===== config.mk =====
export PLATFORM = ihp-sg13g2
export DESIGN_NAME = ftdi_io_deser
export DESIGN_NICKNAME = d
export VERILOG_FILES = /design/src/rtl/ftdi_io_deser.sv
export SDC_FILE = /design/constraint.sdc
export NUM_CORES = 1
export LEC_CHECK = 0
export ABC_AREA = 0
export BUFFER_PORTS_ARGS = -buffer_cell sg13g2_buf_2
export CAP_MARGIN = 10
export CORE_MARGIN = 17
export CORE_UTILIZATION = 45
export CTS_BUF_LIST = sg13g2_buf_2
export DETAILED_ROUTE_END_ITERATION = 6
export PLACE_DENSITY_LB_ADDON = 0.3
export RECOVER_POWER = 50
export SYNTH_ARGS = -nofsm -noshare
export SYNTH_HDL_FRONTEND = slang
export SYNTH_SLANG_ARGS = --single-unit

===== constraint.sdc =====
create_clock -name AClkH -period 1.7 [get_ports AClkH]
set_input_delay 0.255 -clock AClkH [delete_from_list [all_inputs] [get_ports AClkH]]
set_output_delay 0.255 -clock AClkH [all_outputs]
set_load 0.02 [all_outputs]

===== src/rtl/ftdi_io_deser.sv =====
// Multi-channel self-timed serial-to-parallel decoder with start/stop framing per channel.
// Optional parity bit after the data bits: define FTDI_IO_DESER_PARITY_EN.
module ftdi_io_deser #(
  parameter int unsigned CDataLen = 8,
  parameter int unsigned CChCnt   = 1,
  parameter int unsigned CBitDiv  = 16,
  parameter int unsigned CDivLen  = 16
) (
  input  logic                         AClkH,
  input  logic                         AResetHN,
  input  logic [CChCnt-1:0]            ADataI,
  input  logic [CChCnt-1:0]            ARdAck,
  output logic [CChCnt*CDataLen-1:0]   ADataO,
  output logic [CChCnt-1:0]            AValid,
  output logic [CChCnt-1:0]            AFrmErr,
  output logic [CChCnt-1:0]            AOvfErr,
  output logic [CChCnt-1:0]            AParErr,
  output logic                         ABusy
);

  localparam int unsigned CBcW = $clog2(CDataLen) + 1;

  localparam logic [2:0] SIdle  = 3'd0;
  localparam logic [2:0] SStart = 3'd1;
  localparam logic [2:0] SData  = 3'd2;
`ifdef FTDI_IO_DESER_PARITY_EN
  localparam logic [2:0] SPar   = 3'd3;
`endif
  localparam logic [2:0] SStop  = 3'd4;

  localparam logic [CDivLen-1:0] CHalf = CDivLen'(CBitDiv / 2 - 1);
  localparam logic [CDivLen-1:0] CFull = CDivLen'(CBitDiv - 1);
  localparam logic [CBcW-1:0]    CLast = CBcW'(CDataLen - 1);

`ifdef FTDI_IO_DESER_PARITY_EN
  function automatic logic par_err_calc(input logic [CDataLen-1:0] data, input logic par);
    return (^data) ^ par;
  endfunction
`endif

  logic [1:0]        flush_q;
  logic              armed_s;
  logic [CChCnt-1:0] busy_s;

  // Edge detection is held off until the synchroniser has flushed its preset ones,
  // so a line that is already low when reset releases cannot start a frame.
  always_ff @(posedge AClkH or negedge AResetHN) begin
    if (!AResetHN) begin
      flush_q <= 2'd0;
    end else if (flush_q != 2'd3) begin
      flush_q <= flush_q + 2'd1;
    end else begin
      flush_q <= flush_q;
    end
  end

  assign armed_s = (flush_q == 2'd3);
  assign ABusy   = |busy_s;

  for (genvar gi = 0; gi < CChCnt; gi++) begin : g_ch
    logic                sync1_q, sync2_q, prev_q;
    logic [2:0]          state_q, state_d;
    logic [CDivLen-1:0]  cnt_q, cnt_d;
    logic [CDataLen-1:0] shift_q, shift_d;
    logic [CBcW-1:0]     bits_q, bits_d;
    logic                stop_q, stop_d;
    logic                done_q, done_d;
    logic [CDataLen:0]   shift_ext_s;
    logic                fall_s, tick_s;
    logic [CDataLen-1:0] data_q;
    logic                valid_q, frm_q, ovf_q;
`ifdef FTDI_IO_DESER_PARITY_EN
    logic                par_q, par_d;
    logic                perr_q;
`endif

    always_ff @(posedge AClkH or negedge AResetHN) begin
      if (!AResetHN) begin
        sync1_q <= 1'b1;
        sync2_q <= 1'b1;
        prev_q  <= 1'b1;
      end else begin
        sync1_q <= ADataI[gi];
        sync2_q <= sync1_q;
        prev_q  <= sync2_q;
      end
    end

    assign fall_s      = armed_s && prev_q && !sync2_q;
    assign tick_s      = (cnt_q == '0);
    assign shift_ext_s = {shift_q, sync2_q};

    always_comb begin
      state_d = state_q;
      cnt_d   = cnt_q;
      shift_d = shift_q;
      bits_d  = bits_q;
      stop_d  = stop_q;
      done_d  = 1'b0;
`ifdef FTDI_IO_DESER_PARITY_EN
      par_d   = par_q;
`endif
      case (state_q)
        SIdle: begin
          if (fall_s) begin
            cnt_d   = CHalf;
            state_d = SStart;
          end else begin
            state_d = SIdle;
          end
        end
        SStart: begin
          if (!tick_s) begin
            cnt_d = cnt_q - CDivLen'(1);
          end else if (sync2_q) begin
            state_d = SIdle;
          end else begin
            cnt_d   = CFull;
            bits_d  = '0;
            state_d = SData;
          end
        end
        SData: begin
          if (!tick_s) begin
            cnt_d = cnt_q - CDivLen'(1);
          end else begin
            shift_d = shift_ext_s[CDataLen-1:0];
            cnt_d   = CFull;
            if (bits_q == CLast) begin
`ifdef FTDI_IO_DESER_PARITY_EN
              state_d = SPar;
`else
              state_d = SStop;
`endif
            end else begin
              bits_d = bits_q + CBcW'(1);
            end
          end
        end
`ifdef FTDI_IO_DESER_PARITY_EN
        SPar: begin
          if (!tick_s) begin
            cnt_d = cnt_q - CDivLen'(1);
          end else begin
            par_d   = sync2_q;
            cnt_d   = CFull;
            state_d = SStop;
          end
        end
`endif
        SStop: begin
          if (!tick_s) begin
            cnt_d = cnt_q - CDivLen'(1);
          end else begin
            // FSM returns to Idle at once; the word is published one cycle later via done_q.
            stop_d  = sync2_q;
            done_d  = 1'b1;
            state_d = SIdle;
          end
        end
        default: begin
          state_d = SIdle;
          cnt_d   = '0;
        end
      endcase
    end

    always_ff @(posedge AClkH or negedge AResetHN) begin
      if (!AResetHN) begin
        state_q <= SIdle;
        cnt_q   <= '0;
        shift_q <= '0;
        bits_q  <= '0;
        stop_q  <= 1'b0;
        done_q  <= 1'b0;
`ifdef FTDI_IO_DESER_PARITY_EN
        par_q   <= 1'b0;
`endif
      end else begin
        state_q <= state_d;
        cnt_q   <= cnt_d;
        shift_q <= shift_d;
        bits_q  <= bits_d;
        stop_q  <= stop_d;
        done_q  <= done_d;
`ifdef FTDI_IO_DESER_PARITY_EN
        par_q   <= par_d;
`endif
      end
    end

    // An ack on the completion edge consumes the old word, so no overrun is flagged.
    always_ff @(posedge AClkH or negedge AResetHN) begin
      if (!AResetHN) begin
        data_q  <= '0;
        valid_q <= 1'b0;
        frm_q   <= 1'b0;
        ovf_q   <= 1'b0;
`ifdef FTDI_IO_DESER_PARITY_EN
        perr_q  <= 1'b0;
`endif
      end else if (done_q) begin
        data_q  <= shift_q;
        valid_q <= 1'b1;
        frm_q   <= ~stop_q;
        ovf_q   <= (valid_q && !ARdAck[gi]) || (ovf_q && !ARdAck[gi]);
`ifdef FTDI_IO_DESER_PARITY_EN
        perr_q  <= par_err_calc(shift_q, par_q);
`endif
      end else if (ARdAck[gi] && valid_q) begin
        valid_q <= 1'b0;
        ovf_q   <= 1'b0;
      end else begin
        valid_q <= valid_q;
        ovf_q   <= ovf_q;
      end
    end

    assign ADataO[gi*CDataLen +: CDataLen] = data_q;
    assign AValid[gi]  = valid_q;
    assign AFrmErr[gi] = frm_q;
    assign AOvfErr[gi] = ovf_q;
`ifdef FTDI_IO_DESER_PARITY_EN
    assign AParErr[gi] = perr_q;
`else
    assign AParErr[gi] = 1'b0;
`endif
    assign busy_s[gi]  = (state_q != SIdle);
  end

endmodule


# After elaboration in Yosys (flattened, before gate mapping)
# Cells that the tools add are included.
# op_classes
n_reduce_logical,18
n_shift,0
n_mul,0
order_cmp,0
bitwise,1
addsub,3
n_eq_ne,15
n_div,0
n_mux,23
# ops
cell,n
$mux 16,5
$pmux 16 s4,1
$ne 2x2->1 const B,9
$logic_not 16->1,1
$mux 4,4
$sub 16x1->16 const B,1
$mux 3,4
$pmux 3 s4,1
$pmux 4 s2,1
$mux 1,6
$logic_and 1x1->1,5
$reduce_and 5->1,1
$add 4x1->4 const B,1
$eq 4x3->1 const B,1
$reduce_and 2->1,2
$reduce_and 4->1,1
$reduce_bool 2->1,2
$eq 3x1->1 const B,1
$eq 3x2->1 const B,1
$eq 3x3->1 const B,1
$logic_not 3->1,1
$ne 3x3->1 const B,1
$reduce_and 3->1,1
$reduce_bool 3->1,1
other kinds (6),7
# word_totals
elab_cells,74
rom_bits,0
register_bits,49
latch_bits,0
out_inout_bits,13
ramBits,0
in_bits,4
memories,0

# Depth between registers and ports, before layout
# Gate-level depths: netlist (run 1).
# depth
depth_word,5
mapped_depth,7
depth_no_buf,5

# Worst setup path after synthesis (run 1)
# OpenSTA, ideal clock, no wires.
# synth_path
path_kind,reg-to-reg
startpoint,reg g_ch[0].cnt_q[0]
endpoint,reg g_ch[0].shift_q[1]
period_less_slack_ns,1.398
t_required_ns,1.578
path_stages_with_launch,6
arrival_ns,1.276
setup_time_ns,0.122
slack_ns,0.302
path_buffers,1
path_cell_list,dfrbpq_1 -> nor4_2 -> nand4_1 -> buf_4 -> nor3_2 -> mux2_1
# synth_between
elab_chain_cells,2
# synth_lines
element,line_no,source
"start, declared",63,"logic [CDivLen-1:0] cnt_q, cnt_d;"
"start signal, assigned",181,cnt_q <= cnt_d;
$logic_not 16->1,90,assign tick_s = (cnt_q == '0);
$reduce_and 2->1 (no source line),n/a,
"end signal, assigned",182,shift_q <= shift_d;
"end, declared",64,"logic [CDataLen-1:0] shift_q, shift_d;"
# Every way passes these cells.
# A chain may end at the register's enable or synchronous reset.

# Worst setup path after layout (run 1)
# layout_path
startpoint,reg g_ch[0].cnt_q[11]
endpoint,reg g_ch[0].bits_q[3]
# layout_between
elab_chain_cells,3
elab_cells_between_ends,4
classes_between,eq/ne (2); reduce/logical (2)
# layout_lines
element,line_no,source
$logic_not 16->1 (*),90,
$ne 2x2->1 (no source line),n/a,
$reduce_and 5->1 (no source line) (*),n/a,
"end signal, assigned",183,bits_q <= bits_d;
"end, declared",65,"logic [CBcW-1:0] bits_q, bits_d;"
# Mark *: on every way between the ends. The rest lies on a longest branch, timed or not.

==> results of run 1 <==
==> layout make-up <==
type | instances | area, um2
clock inverters | 7 | 38.1
inverters | 16 | 87.1
repair buffers | 35 | 279
multi-input cells | 154 | 1650
tie cells | 1 | 7.26
fillers | 520 | 4530
clock buffers | 9 | 81.6
flip-flops and latches | 49 | 2400
==> synthesized netlist by cell type <==
master	count	area, um2
nand4_1	3	32.7
a22oi_1	4	43.4
mux2_1	19	345
or2_1	4	36.3
inv_1	16	87.1
nor3_2	1	16.3
nand3_1	10	90.7
nor4_2	2	43.5
o21ai_1	19	172
a21oi_2	1	14.5
nor2b_1	5	45.4
nand2_1	17	123
nor4_1	4	43.5
buf_2	2	18.1
tielo	1	7.26
nor3_1	9	81.6
dfrbpq_1	49	2400
xor2_1	1	14.5
buf_4	1	14.5
nand2b_1	6	54.4
and2_1	2	18.1
or4_1	2	29.0
a21oi_1	13	118
a21o_1	9	114
or3_2	3	43.5
or2_2	2	21.8
nor2_1	16	116
or3_1	1	12.7
buf_1	5	36.3
and4_1	1	14.5
==> per-layer routing <==
metal	wire (um)	global-route usage	part of all wire
Metal5	0	0	0
Metal4	101	0	0.017
Metal3	2700	0.0788	0.45
Metal2	3180	0.127	0.53
==> power by group through the flow <==
stage | combinational [uW] | clock [uW] | sequential, uW
finish | 689 | 364 | 1830
global route | 788 | 428 | 1830
CTS | 694 | 384 | 1820
detailed placement | 692 | 0 | 1860
global placement | 680 | 0 | 1860
floorplan | 530 | 0 | 1830
==> through the flow <==
stage / setup slack [ns] / hold slack [ns] / cells / utilization
after floorplan: 0.302 / 0.184 / 228 / -
after global routing: 0.118 / 0.0562 / 271 / 0.500
after global placement: 0.294 / 0.184 / 255 / 0.488
after CTS: 0.216 / 0.0818 / 271 / 0.501
after detailed placement: 0.260 / 0.184 / 255 / 0.488
final: 0.208 / 0.0964 / 271 / 0.500
==> path summary, 6_finish.rpt <==
kind	to	slack, ns	from	depth (start not counted)
max in group asynchronous	g_ch[0].state_q[1]$_DFFE_PN0P_	0.91	AResetHN	3
worst max register to register	g_ch[0].bits_q[3]$_DFFE_PN0P_	0.21	g_ch[0].cnt_q[11]$_DFFE_PN0P_	6
worst min-delay path	g_ch[0].sync1_q$_DFF_PN1_	0.1	ADataI	2
min in group asynchronous	g_ch[0].shift_q[2]$_DFFE_PN0P_	0.26	AResetHN	1
worst max-delay path	g_ch[0].bits_q[3]$_DFFE_PN0P_	0.21	g_ch[0].cnt_q[11]$_DFFE_PN0P_	6
worst min register to register	g_ch[0].sync2_q$_DFF_PN1_	0.20	g_ch[0].sync1_q$_DFF_PN1_	0
==> kinds of logic (layout without fill, tap and decap cells) <==
| group | after synthesis | count (layout) | share of synthesized area |
|---|---|---|---|
| xor gates and xnor gates | 1 | 1 | 0.00345 |
| AOI/OAI and AO/OA | 46 | 46 | 0.110 |
| buffers and inverters | 24 | 67 | 0.0371 |
| and+or+nand+nor | 88 | 88 | 0.196 |
| other | 1 | 1 | 0.00172 |
| DFF | 49 | 49 | 0.570 |
| muxes | 19 | 19 | 0.0819 |
==> cell usage in the layout (no fill, tap or decap), types with 2 or more instances in the layout <==
| cell type | n |
|---|---|
| or2_1 | 4 |
| dfrbpq_1 | 49 |
| a21o_1 | 9 |
| o21ai_1 | 19 |
| nor3_1 | 9 |
| nor2b_1 | 5 |
| nand4_1 | 3 |
| buf_1 | 21 |
| or4_1 | 2 |
| or3_2 | 3 |
| nor4_1 | 4 |
| and2_1 | 2 |
| a21oi_1 | 13 |
| nand2_1 | 17 |
| nor4_2 | 2 |
| buf_2 | 23 |
| or2_2 | 2 |
| nand2b_1 | 6 |
| inv_1 | 23 |
| mux2_1 | 19 |
| a22oi_1 | 4 |
| nor2_1 | 16 |
| nand3_1 | 10 |
==> state kept, by name (all words and copies together) (netlist names) <==
name and count:
g_ch.stop_q 1, ADataO 8, AOvfErr 1, g_ch.sync1_q 1, AFrmErr 1, g_ch.prev_q 1, g_ch.bits_q 4, g_ch.state_q 3
AValid 1, g_ch.done_q 1, g_ch.cnt_q 16, flush_q 2, g_ch.sync2_q 1, g_ch.shift_q 8
==> results.toml, run 1 <==
[grt]
grt_pass1_vias = 1685
antenna_found_initial = 0
grt_first_pass_wirelength_um = 9810
grt_use_total = 0.0499
grt_max_degree = 9
grt-ovfl-total = 0

[final_layout]
area_growth_pct = 7.84
drive_above_1_share = 0.118
n_antenna_cell = 0
nNetsFinal = 270
stdcell_area_um2 = 4540

[clocking]
postCtsResizedCells = 0
cts.htree.levels = 3
cts_hold_buf = 0
cts_setup_buffers = 0
cts.sinks = 49
cts_buffers = 9
cts_root_buf = "buf_2"
cts_tree = "done"
path_clk_slew_ns = 0.09
clk_latency_ns = 0.26
cts_buffer_depth = 2

[critical_path]
setup.worst_path.end_class = "register"
worstPathRequired_ns = 1.83
cpPeakStageDelay_ns = 0.30
arrival_ns = 1.62
cp_slowest_cell = "nor3_1"
cp.buffers_inverters = 1
timing_worst_setup_path_type = "register to register"
path_cells = "or2_1 -> or4_1 -> buf_1 -> or2_2 -> nor3_1 -> a21oi_1"
worst_setup_path_start_kind = "register"
critPathTopFamily = "simple AND/OR/NAND/NOR gates"
path_max_fanout = 8

[timing]
skew_ns = 0.0149
layout_min_cycle_time_ns = 1.49
setup_tns_ns = 0
setup_viol = 0
slew_headroom = 0.864
fin_crit_sh = 0.878
fmax_mhz = 670
rsz0062_at_grt = "false"
finalHoldViolCount = 0
worst_slew_pin_slew_ns = 0.341
drv_fanout = 0
slew_violations = 0

[power]
p_leak_uw = 0.301
pwr-share-seq = 0.634
p_int_uw = 2130
power.total_uw = 2880
switchingPower_uw = 750
power_density_nw_per_um2 = 634
clockPowerShare = 0.126
swShare = 0.261
ir_worst_vdd_mv = 6.09
p_comb_frac = 0.239

[routing]
vias = 1693
via_per_inst = 6.25
wl_per_cell_um = 22.1
firstDrtPassIters = 4
ant_nets = 0
drt_wl_total_um = 5980
first_iter_violations = 98
route.detailed.drc = 0

[yosys]
synthCells = 228
synth.yosys.seq_area_share = 0.570
synth.distinct_cells = 30
synth-seq-cells = 49
syn_avg_cell_area_um2 = 18.5
syn_area_um2 = 4210
syn_nets = 232
yosysWarnings = 1

[hold_path]
hp-class = "primary input to register"

[floorplanning]
die_width_um = 131
die-height_um = 131
io_pins = 17
core_region_area_um2 = 9070
die-area_um2 = 17100
initial_core_util = 0.464
tap_cells = 0
rows = 25

[status]
status = "completed"

[placed_design]
portBuffers = 15
globalplace.congestion = 0.470
hpwlAfterDp_um = 4420
placed_cell_area_um2 = 4420

[job]
maxCapViolations = 0
Power figures use the tool's default switching activity.
==> inputs of run 2 (changes only) <==
--- a/config.mk
+++ b/config.mk
@@ -8,11 +8,13 @@
 export ABC_AREA = 0
 export BUFFER_PORTS_ARGS = -buffer_cell sg13g2_buf_2
 export CAP_MARGIN = 10
+export CELL_PAD_IN_SITES_DETAIL_PLACEMENT = 1
+export CELL_PAD_IN_SITES_GLOBAL_PLACEMENT = 2
 export CORE_MARGIN = 17
-export CORE_UTILIZATION = 45
+export CORE_UTILIZATION = 38
 export CTS_BUF_LIST = sg13g2_buf_2
 export DETAILED_ROUTE_END_ITERATION = 6
-export PLACE_DENSITY_LB_ADDON = 0.3
+export PLACE_DENSITY_LB_ADDON = 0.1
 export RECOVER_POWER = 50
 export SYNTH_ARGS = -nofsm -noshare
 export SYNTH_HDL_FRONTEND = slang
==> constraint.sdc (replaced) <==
create_clock -name AClkH -period 1.3 [get_ports AClkH]
set_input_delay 0.195 -clock AClkH [delete_from_list [all_inputs] [get_ports AClkH]]
set_output_delay 0.195 -clock AClkH [all_outputs]
set_load 0.02 [all_outputs]
==> run 2 against run 1 <==
  * The run now ends with setup timing unresolved
  * Combinational power is 73% higher
  * Sequential power is 31% higher
  * Critical path depth is 1 higher
  * Core utilization is 4.2 points lower
  * Worst setup slack worse by 0.22 ns
==> results.toml, run 2 (synthesis gave the netlist of run 1 again) <==
[status]
status = "finished with violations"
violations = "setup timing"

[grt]
grt_pass1_vias = 1971
grt-ovfl-total = 0
grt_use_total = 0.0583
grt.metal4_usage = 0
metal3_usage = 0.0834
antenna_found_initial = 0
grt_first_pass_wirelength_um = 12600
grt_max_degree = 9
use_metal2 = 0.159
top_usage_layer = "Metal2"

[timing]
layout_setup_ws_ns = -0.00844
rsz0062_at_grt = "true"
fmax_mhz = 764
setup_viol = 1
layout_min_cycle_time_ns = 1.31
finalHoldViolCount = 0
drv_fanout = 0
worst_slew_pin_slew_ns = 0.246
fin_crit_sh = 1.01
slew_violations = 0
skew_ns = 0.0123
slew_headroom = 0.902

[critical_path]
worstPathRequired_ns = 1.46
cp_slowest_cell = "dfrbpq_2"
critPathTopFamily = "simple AND/OR/NAND/NOR gates"
path_common_cell = "buf_2"
startpoint = "g_ch[0].cnt_q[1]$_DFFE_PN0P_"
rr_endpoint = "g_ch[0].cnt_q[14]$_DFFE_PN0P_"
worst_setup_path_start_kind = "register"
path_cells = "nor4_2 -> nand4_1 -> buf_2 -> buf_2 -> or3_2 -> and4_1 -> or3_1"
endpoint = "g_ch[0].cnt_q[14]$_DFFE_PN0P_"
cpPeakStageDelay_ns = 0.22
rr_worst_depth = 7
timing_worst_setup_path_type = "register to register"
regToRegSetupSlack_ns = -0.008
arrival_ns = 1.47
r2r_start = "g_ch[0].cnt_q[1]$_DFFE_PN0P_"
path_depth = 7
path_max_fanout = 5
cp.buffers_inverters = 2
setup.worst_path.end_class = "register"

[clocking]
cts_root_buf = "buf_2"
cts.sinks = 49
clk_latency_ns = 0.27
cts_buffer_depth = 2
cts_buffers = 9
path_clk_slew_ns = 0.07
cts_tree = "done"
cts.htree.levels = 3

[final_layout]
fin_cells = 299
stdcell_area_um2 = 4890
drive_above_1_share = 0.204
final_cell_mix = "dfrbpq_1 (43), buf_2 (34), buf_1 (33)"
largest_register_ffs = 16
nNetsFinal = 298
n_antenna_cell = 0
final_util = 0.458
regMostFlops = "g_ch.cnt_q"
area_growth_pct = 16.2
final_common_cell = "dfrbpq_1"

[routing]
route.detailed.drc = 0
via_per_inst = 6.11
ant_nets = 0
wl_per_cell_um = 25.9
firstDrtPassIters = 4
vias = 1826
drt_wl_total_um = 7750
first_iter_violations = 102

[floorplanning]
die_width_um = 139
die-area_um2 = 19400
die-height_um = 139
initial_core_util = 0.394
tap_cells = 0
core_region_area_um2 = 10700
io_pins = 17
rows = 27

[placed_design]
hpwlAfterDp_um = 5630
pre_cts_slack_ns = 0.00485
placedCellCount = 267
portBuffers = 15
globalplace.congestion = 0.461
placed_cell_area_um2 = 4550

[power]
power_density_nw_per_um2 = 831
pwr-share-seq = 0.590
power.total_uw = 4060
clockPowerShare = 0.118
p_comb_frac = 0.292
ir_worst_vdd_mv = 15.1
p_leak_uw = 0.355
swShare = 0.274
p_int_uw = 2950
switchingPower_uw = 1110

[job]
maxCapViolations = 0

[hold_path]
hp-class = "primary input to register"
hold_start = "ARdAck"
==> run 2: cell types whose count changed in the layout (fill, tap and decap cells not counted), sizes merged <==
| cell | before | now |
|---|---|---|
| buf | 44 | 71 |
| dlygate4sd3 | 0 | 1 |
==> run 2: what timing repair did <==
action	CTS	global route
hold buffers	0	1
endpoints found under the setup margin	3	33
hold endpoints to repair	0	1
gates resized for setup	4	17
pin swaps	3	17
setup buffers	7	8
gates cloned	0	0
==> run 2: worst min-delay path by stage <==
stage / to / slack, ns / depth (start not counted)
3_3_place_gp: g_ch[0].sync2_q$_DFF_PN1_ / 0.19 / 0
6_report: AOvfErr$_DFFE_PN0P_ / 0.07 / 2
4_1_cts: g_ch[0].sync1_q$_DFF_PN1_ / 0.005 / 2
2_1_floorplan: g_ch[0].sync2_q$_DFF_PN1_ / 0.18 / 0
3_5_place_dp: g_ch[0].sync2_q$_DFF_PN1_ / 0.20 / 0
5_1_grt: AOvfErr$_DFFE_PN0P_ / 0.04 / 2
==> run 2: through the flow <==
stage,hold WS (ns),setup TNS [ns]
after floorplan,0.184,-0.261
after global placement,0.186,0
after detailed placement,0.200,0
after CTS,0.00538,0
after global routing,0.0384,-1.85
final,0.0740,-0.00844
==> run 2: metal layers <==
metal	vias up	wire, um
Metal1	965	-
Metal2	853	4490
Metal3	8	3160
Metal4	0	97
Metal5	-	0
==> run 2: power by group through the flow <==
stage	registers, uW	clock network (uW)	logic, uW
floorplan	2400	0	692
global placement	2410	0	1000
detailed placement	2430	0	1030
CTS	2390	505	1090
global route	2410	558	1330
finish	2400	481	1190
==> run 2: final cells by class <==
class / instances / area (um2)
clock buffer: 9 / 81.6
tie: 1 / 7.26
timing repair buffer: 63 / 568
sequential: 49 / 2410
fill: 736 / 5790
multi-input combinational: 154 / 1700
inverter: 16 / 87.1
clock inverter: 7 / 38.1
==> inputs of run 3 (changes only) <==
==> constraint.sdc (replaced) <==
create_clock -name AClkH -period 1.3 [get_ports AClkH]
set_input_delay 0.26 -clock AClkH [delete_from_list [all_inputs] [get_ports AClkH]]
set_output_delay 0.26 -clock AClkH [all_outputs]
set_load 0.02 [all_outputs]
==> run 3 against run 2 <==
  * The flow now finishes without violations
  * Sequential cell count is the same
  * Total power is 1.1% lower
  * Combinational power down 3%
  * First-iteration DRC count grew 30%
  * Core utilization down 0.53 points
  * Die area is the same
  * Wire length fell by 3.3%
  * Via count shrank 0.55%
  * Clock-buffer cell count unchanged
  * Largest power group unchanged
  * Highest routed layer unchanged
==> results.toml, run 3 (synthesis gave the netlist of run 1 again) <==
[routing]
drt_wl_total_um = 7500
firstDrtPassIters = 4
first_iter_violations = 133
vias = 1816
ant_nets = 0
wl_per_cell_um = 25.1
via_per_inst = 6.07
route.detailed.drc = 0

[placed_design]
hpwlAfterDp_um = 5560
pre_cts_slack_ns = 0.00771
portBuffers = 15
globalplace.congestion = 0.461
placed_cell_area_um2 = 4560

[final_layout]
nFillCells = 723
final_cell_mix = "dfrbpq_1 (44), buf_2 (35), buf_1 (33)"
area_growth_pct = 14.9
drive_above_1_share = 0.184
regMostFlops = "g_ch.cnt_q"
largest_register_ffs = 16
final_common_cell = "dfrbpq_1"
final_util = 0.453
multi_input_area_um2 = 1650
ff_latch_area_um2 = 2410
nNetsFinal = 298
n_antenna_cell = 0
stdcell_area_um2 = 4840

[clocking]
clk_latency_ns = 0.27
cts_buffers = 9
cts_buffer_depth = 2
cts_tree = "done"
cts_root_buf = "buf_2"
path_clk_slew_ns = 0.08
cts.htree.levels = 3
cts.sinks = 49

[critical_path]
critPathTopFamily = "buffers and inverters"
path_common_cell = "buf_2"
cp.buffers_inverters = 3
cp_slowest_cell = "dfrbpq_2"
endpoint = "g_ch[0].cnt_q[12]$_DFFE_PN0P_"
timing_worst_setup_path_type = "register to register"
setup.worst_path.end_class = "register"
regToRegSetupSlack_ns = 0.003
worstPathRequired_ns = 1.47
startpoint = "g_ch[0].cnt_q[1]$_DFFE_PN0P_"
cpPeakStageDelay_ns = 0.21
r2r_start = "g_ch[0].cnt_q[1]$_DFFE_PN0P_"
path_depth = 8
worst_setup_path_start_kind = "register"
arrival_ns = 1.46
rr_endpoint = "g_ch[0].cnt_q[12]$_DFFE_PN0P_"
path_cells = "nor4_2 -> nand4_1 -> buf_2 -> buf_4 -> o21ai_1 -> buf_2 -> a21oi_1 -> a21o_1"
path_max_fanout = 4
rr_worst_depth = 8

[timing]
fmax_mhz = 771
skew_ns = 0.00992
fin_crit_sh = 0.998
drv_fanout = 0
finalHoldViolCount = 0
setup_tns_ns = 0
setup_viol = 0
slew_violations = 0
slew_headroom = 0.907
worst_slew_pin_slew_ns = 0.234
rsz0062_at_grt = "true"
layout_setup_ws_ns = 0.00261
timing.hold.ws_ns = 0.0942
layout_min_cycle_time_ns = 1.30

[grt]
use_metal2 = 0.154
grt_use_total = 0.0555
metal3_usage = 0.0774
grt.metal4_usage = 0
grt_max_degree = 9
grt_pass1_vias = 1934
grt-ovfl-total = 0
antenna_found_initial = 0
top_usage_layer = "Metal2"
grt_first_pass_wirelength_um = 12300

[floorplanning]
tap_cells = 0
initial_core_util = 0.394
io_pins = 17
die-height_um = 139
die-area_um2 = 19400
die_width_um = 139
rows = 27
core_region_area_um2 = 10700

[power]
power_density_nw_per_um2 = 831
p_leak_uw = 0.362
ir_worst_vdd_mv = 5.62

[status]
status = "completed"

[hold_path]
hp-class = "primary input to register"

[job]
maxCapViolations = 0
## run 3: final cells by class
class                           instances  area share
Multi-Input combinational cell        154       0.341
Inverter                               16      0.0180
Timing Repair Buffer                   63       0.116
Sequential cell                        49       0.498
Tie cell                                1     0.00150
Clock inverter                          7     0.00788
Clock buffer                            9      0.0169
## run 3: power breakdown
part	switching [uW]	total [uW]	internal (uW)
Combinational	638	1150	516
Sequential	117	2380	2260
Clock	328	482	154
## run 3: stage by stage
stage / power, uW / instances
floorplan: 3090 / 228
global placement: 3420 / 267
detailed placement: 3450 / 267
CTS: 3960 / 289
global route: 4230 / 299
finish: 4020 / 299
## run 3: timing repair
item,CTS,global route
setup endpoints to repair,2,34
gates resized for setup,3,12
cloned,0,0
setup buffers,6,11
pin swaps,3,14
hold buffers,0,0
hold endpoints to repair,0,0
## run 3: metal layers
layer | vias up | wire, um
Metal1 | 964 | -
Metal2 | 840 | 4500
Metal3 | 12 | 2970
Metal4 | 0 | 29
Metal5 | - | 0
## run 3: worst min-delay path by stage
stage / startpoint / to / slack [ns] / depth (start not counted)
after floorplan: g_ch[0].sync1_q$_DFF_PN1_ / g_ch[0].sync2_q$_DFF_PN1_ / 0.18 / 0
after global placement: g_ch[0].sync1_q$_DFF_PN1_ / g_ch[0].sync2_q$_DFF_PN1_ / 0.19 / 0
after detailed placement: g_ch[0].sync1_q$_DFF_PN1_ / g_ch[0].sync2_q$_DFF_PN1_ / 0.20 / 0
after CTS: ADataI / g_ch[0].sync1_q$_DFF_PN1_ / 0.08 / 2
after global routing: ADataI / g_ch[0].sync1_q$_DFF_PN1_ / 0.06 / 2
final: ADataI / g_ch[0].sync1_q$_DFF_PN1_ / 0.09 / 2
